==> src/rtl/alu_pin_pkg.sv <==
// Shared definitions for the pin-level ALU command interface: opcodes,
// field widths, driver FSM states and the pin pack/unpack helpers.
package alu_pin_pkg;

  localparam logic [3:0] OP_ADD = 4'd0;
  localparam logic [3:0] OP_SUB = 4'd1;

  localparam int OP_W  = 4;
  localparam int VAL_W = 6;
  localparam int RES_W = 8;

  typedef enum logic [1:0] {
    IDLE   = 2'd0,
    SETTLE = 2'd1,
    RESP   = 2'd2
  } state_t;

  typedef struct packed {
    logic [OP_W-1:0]  op;
    logic [VAL_W-1:0] a;
    logic [VAL_W-1:0] b;
  } alu_cmd_t;

  // ui carries all of A plus the top two bits of B
  function automatic logic [7:0] pack_ui(input logic [VAL_W-1:0] a,
                                         input logic [VAL_W-1:0] b);
    return {b[5:4], a};
  endfunction

  // uio carries the opcode plus the low nibble of B
  function automatic logic [7:0] pack_uio(input logic [OP_W-1:0]  op,
                                          input logic [VAL_W-1:0] b);
    return {op, b[3:0]};
  endfunction

  // Recover the command fields from the two pin buses
  function automatic alu_cmd_t unpack_pins(input logic [7:0] ui,
                                           input logic [7:0] uio);
    alu_cmd_t c;
    c.op = uio[7:4];
    c.a  = ui[5:0];
    c.b  = {ui[7:6], uio[3:0]};
    return c;
  endfunction

endpackage

==> src/rtl/alu_ref_model.sv <==
// Combinational reference for the ALU macro: ADD/SUB on zero-extended
// 6-bit operands, modulo 256. Other opcodes yield 0 (not checked).
module alu_ref_model
  import alu_pin_pkg::*;
(
  input  logic [OP_W-1:0]  i_op,
  input  logic [VAL_W-1:0] i_a,
  input  logic [VAL_W-1:0] i_b,
  output logic [RES_W-1:0] o_expected
);

  logic [RES_W-1:0] w_a;
  logic [RES_W-1:0] w_b;

  assign w_a = {{(RES_W-VAL_W){1'b0}}, i_a};
  assign w_b = {{(RES_W-VAL_W){1'b0}}, i_b};

  // Select expected result by opcode
  always_comb begin
    o_expected = '0;
    case (i_op)
      OP_ADD:  o_expected = w_a + w_b;
      OP_SUB:  o_expected = w_a - w_b;
      default: o_expected = '0;
    endcase
  end

endmodule

==> src/rtl/alu_cmd_driver.sv <==
// Initiator for the pin-level ALU: packs a request onto the ALU input
// pins, waits SETTLE_CYCLES, captures alu_uo and offers it as a response.
// Optional result checking is enabled with the ALU_CMD_CHECK_EN macro.
module alu_cmd_driver
  import alu_pin_pkg::*;
#(
  parameter int SETTLE_CYCLES = 2
) (
  input  logic             clk,
  input  logic             rst,
  input  logic             req_valid,
  output logic             req_ready,
  input  logic [OP_W-1:0]  req_op,
  input  logic [VAL_W-1:0] req_a,
  input  logic [VAL_W-1:0] req_b,
  output logic             rsp_valid,
  input  logic             rsp_ready,
  output logic [RES_W-1:0] rsp_data,
  output logic             rsp_mismatch,
  output logic [7:0]       alu_ui,
  output logic [7:0]       alu_uio,
  input  logic [7:0]       alu_uo
);

  localparam int CNT_W = (SETTLE_CYCLES > 1) ? $clog2(SETTLE_CYCLES) : 1;

  state_t           r_state;
  state_t           w_state_nxt;
  logic [CNT_W-1:0] r_cnt;
  logic [7:0]       r_ui;
  logic [7:0]       r_uio;
  logic             r_rsp_valid;
  logic [RES_W-1:0] r_rsp_data;
  logic             w_accept;
  logic             w_capture;
  logic             w_retire;

  assign w_accept  = (r_state == IDLE)   && req_valid;
  assign w_capture = (r_state == SETTLE) && (r_cnt == '0);
  assign w_retire  = (r_state == RESP)   && rsp_ready;

  // State register
  always_ff @(posedge clk or posedge rst) begin
    if (rst) r_state <= IDLE;
    else     r_state <= w_state_nxt;
  end

  // Next-state logic
  always_comb begin
    w_state_nxt = r_state;
    case (r_state)
      IDLE:    if (req_valid)      w_state_nxt = SETTLE;
      SETTLE:  if (r_cnt == '0)    w_state_nxt = RESP;
      RESP:    if (rsp_ready)      w_state_nxt = IDLE;
      default:                     w_state_nxt = IDLE;
    endcase
  end

  // Pin drive, settle countdown and response capture
  always_ff @(posedge clk or posedge rst) begin
    if (rst) begin
      r_ui        <= '0;
      r_uio       <= '0;
      r_cnt       <= '0;
      r_rsp_valid <= 1'b0;
      r_rsp_data  <= '0;
    end else begin
      if (w_accept) begin
        r_ui  <= pack_ui(req_a, req_b);
        r_uio <= pack_uio(req_op, req_b);
        r_cnt <= CNT_W'(SETTLE_CYCLES - 1);
      end else if ((r_state == SETTLE) && (r_cnt != '0)) begin
        r_cnt <= r_cnt - 1'b1;
      end
      if (w_capture) begin
        r_rsp_data  <= alu_uo;
        r_rsp_valid <= 1'b1;
      end else if (w_retire) begin
        r_rsp_valid <= 1'b0;
      end
    end
  end

`ifdef ALU_CMD_CHECK_EN
  alu_cmd_t         w_cmd;
  logic [RES_W-1:0] w_expected;
  logic             r_mismatch;

  // Latched command is recovered from the registered pins
  assign w_cmd = unpack_pins(r_ui, r_uio);

  alu_ref_model u_ref (
    .i_op       (w_cmd.op),
    .i_a        (w_cmd.a),
    .i_b        (w_cmd.b),
    .o_expected (w_expected)
  );

  // Compare captured result against the model; only ADD/SUB are judged
  always_ff @(posedge clk or posedge rst) begin
    if (rst) begin
      r_mismatch <= 1'b0;
    end else if (w_capture) begin
      r_mismatch <= ((w_cmd.op == OP_ADD) || (w_cmd.op == OP_SUB)) ?
                    (alu_uo != w_expected) : 1'b0;
    end else if (w_retire) begin
      r_mismatch <= 1'b0;
    end
  end

  assign rsp_mismatch = r_mismatch;
`else
  assign rsp_mismatch = 1'b0;
`endif

  assign req_ready = (r_state == IDLE);
  assign rsp_valid = r_rsp_valid;
  assign rsp_data  = r_rsp_data;
  assign alu_ui    = r_ui;
  assign alu_uio   = r_uio;

endmodule
==> config.mk <==
export PLATFORM = asap7
export DESIGN_NAME = alu_cmd_driver
export DESIGN_NICKNAME = d
export VERILOG_FILES = /design/src/rtl/alu_pin_pkg.sv /design/src/rtl/alu_ref_model.sv /design/src/rtl/alu_cmd_driver.sv
export SDC_FILE = /design/constraint.sdc
export NUM_CORES = 1
export LEC_CHECK = 0
export BUFFER_PORTS_ARGS = -buffer_cell BUFx2_ASAP7_75t_R
export CAP_MARGIN = 10
export CORE_MARGIN = 1
export CORE_UTILIZATION = 50
export CORNER = TC
export CTS_CLUSTER_SIZE = 24
export DETAILED_ROUTE_END_ITERATION = 10
export PLACE_DENSITY = 0.86
export RECOVER_POWER = 100
export SYNTH_ARGS = -nofsm -noshare
export SYNTH_HDL_FRONTEND = slang
export SYNTH_SLANG_ARGS = --single-unit
==> constraint.sdc <==
# times in ps, capacitances in fF
create_clock -name clk -period 245 [get_ports clk]
set_input_delay 73.5 -clock clk [delete_from_list [all_inputs] [get_ports clk]]
set_output_delay 73.5 -clock clk [all_outputs]
set_load 3 [all_outputs]
==> results of run 1 <==
==> through the flow <==
stage	setup TNS, ps	cell area, um^2	hold slack, ps	utilization, %	total power, W
floorplan	0	20.02	58.52	-	0.0005820
global route	-2.738	25.50	33.54	70.35	0.0007669
CTS	0	25.31	35.36	69.83	0.0007375
finish	0	25.50	36.41	70.35	0.0007412
detailed placement	0	24.73	64.62	68.22	0.0006685
global placement	0	24.73	61.89	68.22	0.0006599
==> worst min path at each step <==
stage / end / cells after the start / start
global route: alu_ui[6]$_DFFE_PP0P_ / 2 / req_b[4]
floorplan: rsp_valid$_DFFE_PP0P_ / 1 / rsp_valid$_DFFE_PP0P_
finish: alu_ui[5]$_DFFE_PP0P_ / 2 / req_a[5]
detailed placement: rsp_valid$_DFFE_PP0P_ / 1 / rsp_valid$_DFFE_PP0P_
global placement: rsp_valid$_DFFE_PP0P_ / 1 / rsp_valid$_DFFE_PP0P_
CTS: alu_uio[1]$_DFFE_PP0P_ / 2 / req_b[1]
==> cells in the final DEF (no fill, tap or decap) <==
cell type,instances
DFFASRHQNx1,28
TIELOx1,1
NAND2x2,1
OR3x1,8
NAND2x1,17
BUFx3,4
OA211x2,1
TIEHIx1,28
BUFx2,58
OA21x2,25
BUFx8,1
INVx1,29
AOI22x1,1
NOR2x2,1
NAND3x2,1
AO21x1,3
BUFx6f,2
AND2x2,1
NOR2x1,1
==> final cells by class <==
type,count,area [um^2]
Clock buffer,4,0.3937
Fill cell,174,10.75
Inverter,29,1.268
Multi-Input combinational cell,60,6.022
Sequential cell,28,10.61
Tap cell,44,1.283
Tie cell,29,1.268
Timing Repair Buffer,61,4.651
==> what timing repair did <==
action | CTS | global route
endpoints found under the setup margin | 1 | 2
resized for setup | 1 | 1
setup buffers | 2 | 2
pin swaps | 1 | 1
==> worst max-delay path, stage by stage, from the launching register on <==
cell and delay (ps):
DFFASRHQNx1 71, AND2x2 29, BUFx6f 18
==> flip-flops by register name (all words and copies together) (netlist names) <==
signal     cells
alu_ui         8
alu_uio        8
r_cnt          1
r_state        2
rsp_data       8
rsp_valid      1
==> report_power, final <==
group | leakage (nW) | internal (W) | switching (W)
clock | 0.443 | 0.0000264 | 0.0000372
combinational | 10.6 | 0.000193 | 0.000207
sequential | 5.23 | 0.000237 | 0.0000399
total | 16.3 | 0.000457 | 0.000284
==> layer usage <==
metal	up-vias	share of wire (%)	GRT usage, %
M4	20	14	3.344
M6	0	0	0
M3	106	44	11.99
M5	0	5.3	2.924
M7	-	0	0
M2	697	36	14.11
M1	520	-	-
==> kinds of logic after synthesis <==
| logic type | count (synthesis) | share of synthesized area [%] |
|---|---|---|
| buf+inv | 36 | 11.22 |
| compound gates | 30 | 16.33 |
| simple gates | 30 | 15.63 |
| flops | 28 | 56.35 |
| other cells | 2 | 0.4644 |
==> impl_results.md, run 1 <==
* Placed cell count at 247
* TritonCTS clock tree: built
* Yosys warns at 1
* Pwr per Cell Area at 29070 nW/um^2
* Routed length on M4 at 46 um
* Type of the tightest min-delay check: in -> reg
* First-pass GRT wire length at 565 um
* Crit Path Max Fanout at 2
* I/O Pins at 55
* Core Region at 36.25 um^2
* Relative slew slack at 63.00%
* Tmin final at 242.9 ps
* Yosys cell types at 18
* Worst R2R Setup Slack at 10 ps
* WP data arrival at 169 ps
* Register bit total from synthesis at 28
* Max frequency at 4117 MHz
* Routed WL at 337 um
* H-tree Lvls at 1
* Critical Path Start: r_state[0]$_DFFE_PP0P_
* N_diodes at 0
* Setup crit end: req_ready
* Yosys top cell area share at 56.35%
* Outcome: complete, no violations
* Crit Reg-Reg Endpoint: rsp_data[4]$_DFFE_PP0P_
* Largest cells by area after synthesis: DFFASRHQNx1, OA21x2, NAND2x1
* Routability cong. at 0.5273
* Pre-Repair DR Iteration Count at 2
* Die W at 8.137 um
* Pre-CTS setup slack at 33.71 ps
* Number of global-route vias before repair at 1322
* Synth top cells by count: INVx1, DFFASRHQNx1, OA21x2, NAND2x1, OR3x1
* Mapped Cells at 126
* Part of the cycle the worst path needs at 99.14%
* Register area share after synthesis at 56.35%
* Clk slew on worst S/H paths at 44 ps
* Top FF cell, synth: DFFASRHQNx1
* Skew-Pair Late Insertion Delay at 51 ps
* M3 wire len at 149 um
* Max-cap viol count at 0
* Clock sinks at 28
* Syn_area_per_cell at 0.1495 um^2
* ANT nets after route at 0
* Leakage power at 16.30 nW
* Area leader, netlist: DFFASRHQNx1
* GRT Total Usage at 6.515%
* Syn-to-layout area delta at 35.37%
* I/O Buffers at 53
* Req. time, crit path at 172 ps
* Detailed-placement wirelength estimate at 274.6 um
* Setup violators final at 0
* Vias per cell at 5.267
* Initial Utilization at 51.97%
* Synth Cell Area at 18.84 um^2
* RSZ-0062 raised after global routing: yes
* Final worst slack at 2.113 ps
* Worst reg2reg path startpoint: r_state[0]$_DFFE_PP0P_
* Worst-case reg-to-reg path depth at 5
* Peak VDD IR at 8047 uV
* CTS buffer count at 3
* Rows at 22
* Root buf cell: BUFx2
* Final Max Tran Viols at 0
* NumNets Final at 240
* Post-Layout Cell Count at 255
* Ys async rst share at 100.0%
* Worst-Margin Slew at 118.4 ps
* Setup Skew at 5.640 ps
* Largest net degree at the start of global routing at 33
* Die height at 8.137 um
* Startpoint types: flop
* Worst Setup End Kind: primary output
* WL M2 at 122 um
* Routed wire per std cell at 1.322 um
* Max Root-Sink Buffers at 2
* Via count at 1343
* Worst Path Class, Setup: reg -> out
* Die ar. at 66.21 um^2
* Iter 0 DRT Violations at 52
* Final Hold Fails at 0
* Fraction of layout cells with a size suffix above 1 at 45.02%
* Hold buffers post-CTS at 0
* Count leader, synth: INVx1
* Total grt overflow at 0
* DRC Markers at 0
(Power assumes the default switching activity.)
==> run 2, diff against run 1 <==
Settings changed: CORE_UTILIZATION 50 to 45, CTS_CLUSTER_SIZE 24 to 10, PLACE_DENSITY 0.86 to 0.82.
Clock period 245 ps to 200 ps, I/O delays scaled along.
==> run 2 against run 1 <==
  * The flow now finishes with violations (negative setup slack)
  * Utilization increased by 2.5 points
  * Clock-buffer cell count unchanged
  * Final cell count increased by 12%
  * Combinational power increased by 68%
  * First-iteration DRC count decreased by 87%
  * Clock power increased by 22%
  * Sequential power increased by 21%
  * Worst hold slack got worse by 13 ps
  * Non-clock buffer count increased by 27
  * Critical path depth unchanged
  * Clock skew decreased by 0.16 ps
  * Flip-flop and latch count unchanged
  * Critical endpoint unchanged
==> impl_results.md, run 2 (same netlist as run 1, synthesis figures left out) <==
* Max frequency at 4365 MHz
* First-pass GRT wire length at 623 um
* Routability cong. at 0.5137
* Worst hold stages at 2
* Number of global-route vias before repair at 1363
* Worst Setup End Kind: primary output
* Setup crit end: req_ready
* Routed wire per std cell at 1.392 um
* Tmin final at 229.1 ps
* Rows at 23
* Crit Path Max Fanout at 2
* Initial Utilization at 47.20%
* Pwr per Cell Area at 37420 nW/um^2
* Setup violators final at 32
* Worst Path Class, Setup: reg -> out
* Die W at 8.469 um
* Pre-Repair DR Iteration Count at 3
* Max-cap viol count at 0
* Total grt overflow at 0
* Post-layout util at 72.89%
* Routed length on M4 at 67 um
* Root buf cell: BUFx2
* Fraction of layout cells with a size suffix above 1 at 53.33%
* Setup_tns at -389.1 ps
* TritonCTS clock tree: built
* Type of the tightest min-delay check: in -> reg
* I/O Buffers at 53
* Outcome: finished, violations left
* Vias per cell at 5.241
* Die height at 8.469 um
* Routed WL at 398 um
* Most frequent cells in the layout: BUFx3, BUFx2, INVx1, DFFASRHQNx1, TIEHIx1
* RSZ-0062 raised after global routing: yes
* Leakage power at 21.49 nW
* Detailed-placement wirelength estimate at 266.5 um
* Final Hold Fails at 0
* N_diodes at 0
* Iter 0 DRT Violations at 7
* Relative slew slack at 62.07%
* Req. time, crit path at 140 ps
* Crit Reg-Reg Endpoint: rsp_data[6]$_DFFE_PP0P_
* DRC Markers at 0
* Setup Skew at 5.481 ps
* I/O Pins at 55
* Max Root-Sink Buffers at 2
* NumNets Final at 269
* M3 wire len at 183 um
* Skew-Pair Late Insertion Delay at 51 ps
* Startpoint types: flop
* Worst-Margin Slew at 121.4 ps
* GRT Total Usage at 6.953%
* Worst R2R Setup Slack at -8 ps
* Via count at 1499
* ANT nets after route at 0
* Failing checks: negative setup slack
* Clk slew on worst S/H paths at 43 ps
* Commonest non-fill, non-tap cell in the layout: BUFx3
* Peak VDD IR at 10880 uV
* Critical Path Start: r_state[0]$_DFFE_PP0P_
* Core Region at 39.91 um^2
* Final worst slack at -29.10 ps
* Part of the cycle the worst path needs at 114.5%
* Syn-to-layout area delta at 54.41%
* WP data arrival at 169 ps
* Worst-case reg-to-reg path depth at 5
* CTS buffer count at 3
* Die ar. at 71.72 um^2
* Top layer in use: M5
* Clock sinks at 28
* Largest net degree at the start of global routing at 29
* Worst reg2reg path startpoint: r_state[1]$_DFFE_PP0P_
* H-tree Lvls at 1
* Hold buffers post-CTS at 0
* WL M2 at 132 um
* Final Max Tran Viols at 0
-- run 2: metal layers --
metal | GRT usage, % | vias to the layer above
M7 | 0 | -
M6 | 0 | 0
M5 | 2.142 | 0
M4 | 4.202 | 17
M3 | 12.97 | 103
M2 | 15.12 | 799
M1 | - | 580
-- run 2: how the worst min path moves through the flow --
stage,startpoint,to,slack [ps]
after global placement,rsp_valid$_DFFE_PP0P_,rsp_valid$_DFFE_PP0P_,63
after CTS,req_a[2],alu_ui[2]$_DFFE_PP0P_,22
after global routing,req_a[4],alu_ui[4]$_DFFE_PP0P_,19
after floorplan,rsp_valid$_DFFE_PP0P_,rsp_valid$_DFFE_PP0P_,59
after detailed placement,rsp_valid$_DFFE_PP0P_,rsp_valid$_DFFE_PP0P_,61
final,req_a[5],alu_ui[5]$_DFFE_PP0P_,24
-- run 2: worst max-delay path: stages (launching register included) --
cell	delay (ps)
DFFASRHQNx1	71
AND2x2	29
BUFx6f	18
-- run 2: through the flow --
stage	hold slack (ps)	instance area [um^2]	cells	setup WS, ps	total power [W]
2_1_floorplan	58.52	20.03	153	4.512	0.0007142
3_3_place_gp	63.21	25.11	252	-2.196	0.0008237
3_5_place_dp	60.77	25.11	252	-6.651	0.0008285
4_1_cts	21.53	28.12	279	-28.35	0.001041
5_1_grt	19.25	29.09	286	-36.20	0.001124
6_report	23.66	29.09	286	-29.10	0.001088
-- run 2: repair_timing --
item,in CTS,in global routing
gates cloned,2,1
endpoints found under the setup margin,42,43
pin swaps,4,8
resized for setup,31,11
hold endpoints to repair,0,0
setup buffers,21,6
-- run 2: area by class of cell --
class                           instances  area [um^2]
Inverter                               29        1.283
Timing Repair Buffer                   88        7.698
Tie cell                               29        1.268
Clock buffer                            4       0.3937
Fill cell                             195        10.82
Sequential cell                        28        10.61
Tap cell                               46        1.341
Multi-Input combinational cell         62        6.488
-- run 2: report_power, final --
group          internal [W]  switching [W]
registers          0.000290      0.0000457
clock network     0.0000324      0.0000455
logic              0.000368       0.000306
total              0.000691       0.000397
==> run 3, diff against run 2 <==
--- a/config.mk
+++ b/config.mk
@@ -8,5 +8,4 @@
 export BUFFER_PORTS_ARGS = -buffer_cell BUFx2_ASAP7_75t_R
 export CAP_MARGIN = 10
-export CORE_MARGIN = 1
 export CORE_UTILIZATION = 45
 export CORNER = TC
@@ -15,4 +14,5 @@
 export PLACE_DENSITY = 0.82
 export RECOVER_POWER = 100
+export SKIP_LAST_GASP = 1
 export SYNTH_ARGS = -nofsm -noshare
 export SYNTH_HDL_FRONTEND = slang
==> constraint.sdc (replaced) <==
# times in ps, capacitances in fF
create_clock -name clk -period 200 [get_ports clk]
set_input_delay 20 -clock clk [delete_from_list [all_inputs] [get_ports clk]]
set_output_delay 20 -clock clk [all_outputs]
set_load 3 [all_outputs]
==> run 3 against run 2 <==
  * The flow still finishes with violations (negative setup slack)
  * Combinational power down 19%
  * Clock-buffer cell count unchanged
  * Clock power about the same
  * Die area unchanged
  * Non-clock buffer count up 9
  * Sequential power up 3%
  * Fmax up 12%
  * Worst setup slack better by 24 ps
  * Final cell count up 3.1%
  * Global-route usage down 0.41 points
  * Critical path depth up 3
  * First-iteration DRC count rose to 2.7 times the previous value
  * Largest cell class unchanged
  * Largest power group unchanged
==> impl_results.md, run 3 (same netlist as run 1, synthesis figures left out) <==
* Outcome: finished, violations left
* Failing checks: negative setup slack
* Clock sinks at 28
* Worst hold stages at 3
* WP data arrival at 241 ps
* Via count at 1506
* CP bufs+invs at 2
* Clk slew on worst S/H paths at 44 ps
* Crit Path Max Fanout at 6
* Top cell family by delay on the critical path: flip-flops
* First-pass GRT wire length at 601 um
* Skew-Pair Late Insertion Delay at 50 ps
* Post-layout util at 72.67%
* DRC Markers at 0
* Die height at 8.469 um
* CTS buffer count at 3
* Pre-Repair DR Iteration Count at 4
* RSZ-0062 raised after global routing: yes
* H-tree Lvls at 1
* Part of the cycle the worst path needs at 102.7%
* Setup Skew at 5.127 ps
* Worst-case reg-to-reg path depth at 5
* Worst-Margin Slew at 119.6 ps
* Total grt overflow at 0
* Post-Layout Cell Count at 295
* NumNets Final at 278
* I/O Buffers at 53
* Fraction of layout cells with a size suffix above 1 at 53.41%
* Leakage power at 20.17 nW
* Worst Path Class, Setup: reg -> reg
* Initial Utilization at 47.20%
* Final Max Tran Viols at 0
* Relative slew slack at 62.64%
* Pwr per Cell Area at 33310 nW/um^2
* Slowest cell delay on critical path at 72 ps
* I/O Pins at 55
* Number of cells on the critical path at 5
* Peak VDD IR at 10010 uV
* Max Root-Sink Buffers at 2
* Type of the tightest min-delay check: in -> reg
* Max-cap viol count at 0
* Routed WL at 394 um
* N_diodes at 0
* Number of global-route vias before repair at 1420
* Req. time, crit path at 235 ps
* Routed wire per std cell at 1.336 um
* Worst Setup End Kind: flop
* Largest net degree at the start of global routing at 33
* Die ar. at 71.72 um^2
* ANT nets after route at 0
* Rows at 23
* Tmin final at 205.3 ps
* Iter 0 DRT Violations at 19
* Vias per cell at 5.105
* Final Hold Fails at 0
* Most frequent cells in the layout: BUFx2, INVx1, DFFASRHQNx1, TIEHIx1, OA21x2
* Root buf cell: BUFx2
* Die W at 8.469 um
* Max frequency at 4871 MHz
* Routability cong. at 0.5021
* Setup violators final at 4
* Commonest non-fill, non-tap cell in the layout: BUFx2
* Placed cell count at 249
* TritonCTS clock tree: built
* Detailed-placement wirelength estimate at 243.3 um
* Crit-path cells: BUFx6f > BUFx3 > NAND2x2 > OR3x1 > OA21x2
* Slowest cell on crit path: DFFASRHQNx1
* Core Region at 39.91 um^2
* Syn-to-layout area delta at 53.95%
* Final worst slack at -5.314 ps
* GRT Total Usage at 6.547%
* Pre-CTS setup slack at 6.074 ps
* Startpoint types: flop
## run 3: path summary, 6_finish.rpt
check	from	end	slack (ps)
max	r_state[1]$_DFFE_PP0P_	rsp_data[5]$_DFFE_PP0P_	-5
min	req_valid	r_cnt$_DFFE_PP0P_	3
max reg2reg	r_state[1]$_DFFE_PP0P_	rsp_data[5]$_DFFE_PP0P_	-5
min reg2reg	rsp_valid$_DFFE_PP0P_	rsp_valid$_DFFE_PP0P_	63
max in group asynchronous	rst	alu_ui[0]$_DFFE_PP0P_	147
min in group asynchronous	rst	alu_ui[7]$_DFFE_PP0P_	19
## run 3: worst reg2reg max path: stages, from the launching register on
cell         delay (ps)
DFFASRHQNx1          72
BUFx6f               24
BUFx3                25
NAND2x2              26
OR3x1                23
OA21x2               21
## run 3: routing by layer
| layer | GRT usage [%] | vias to the layer above | wire [um] |
|---|---|---|---|
| M3 | 12.32 | 101 | 180 |
| M2 | 14.53 | 789 | 143 |
| M4 | 3.842 | 18 | 58 |
| M1 | - | 598 | - |
| M6 | 0 | 0 | 0 |
| M5 | 1.638 | 0 | 12 |
| M7 | 0 | - | 0 |
## run 3: through the flow
step | power, W | hold slack (ps) | setup TNS [ps] | instance area [um^2]
finish | 0.0009661 | 3.098 | -11.22 | 29.00
floorplan | 0.0007129 | 30.67 | 0 | 20.02
detailed placement | 0.0008184 | 47.35 | 0 | 24.90
global placement | 0.0008155 | 47.21 | 0 | 24.90
CTS | 0.0009373 | 0.008334 | -14.14 | 27.88
global route | 0.0009995 | 0.7425 | -53.77 | 29.00
## run 3: power by group
part	internal (W)	leakage, nW	switching [W]
registers	0.000290	5.23	0.0000545
clock network	0.0000324	0.443	0.0000454
logic	0.000274	14.5	0.000269
total	0.000597	20.2	0.000369
## run 3: timing repair
action	in CTS	in global routing
pin swaps	2	6
gates resized for setup	6	6
endpoints found under the setup margin	1	25
endpoints found under the hold margin	46	8
hold buffers	26	8
setup buffers	4	1
cloned	1	2
## run 3: cell type report
cell class / count / area, um^2
Timing Repair Buffer: 97 / 7.742
Clock buffer: 4 / 0.3937
Inverter: 29 / 1.268
Sequential cell: 28 / 10.61
Multi-Input combinational cell: 62 / 6.371
Fill cell: 206 / 10.91
Tap cell: 46 / 1.341
Tie cell: 29 / 1.268
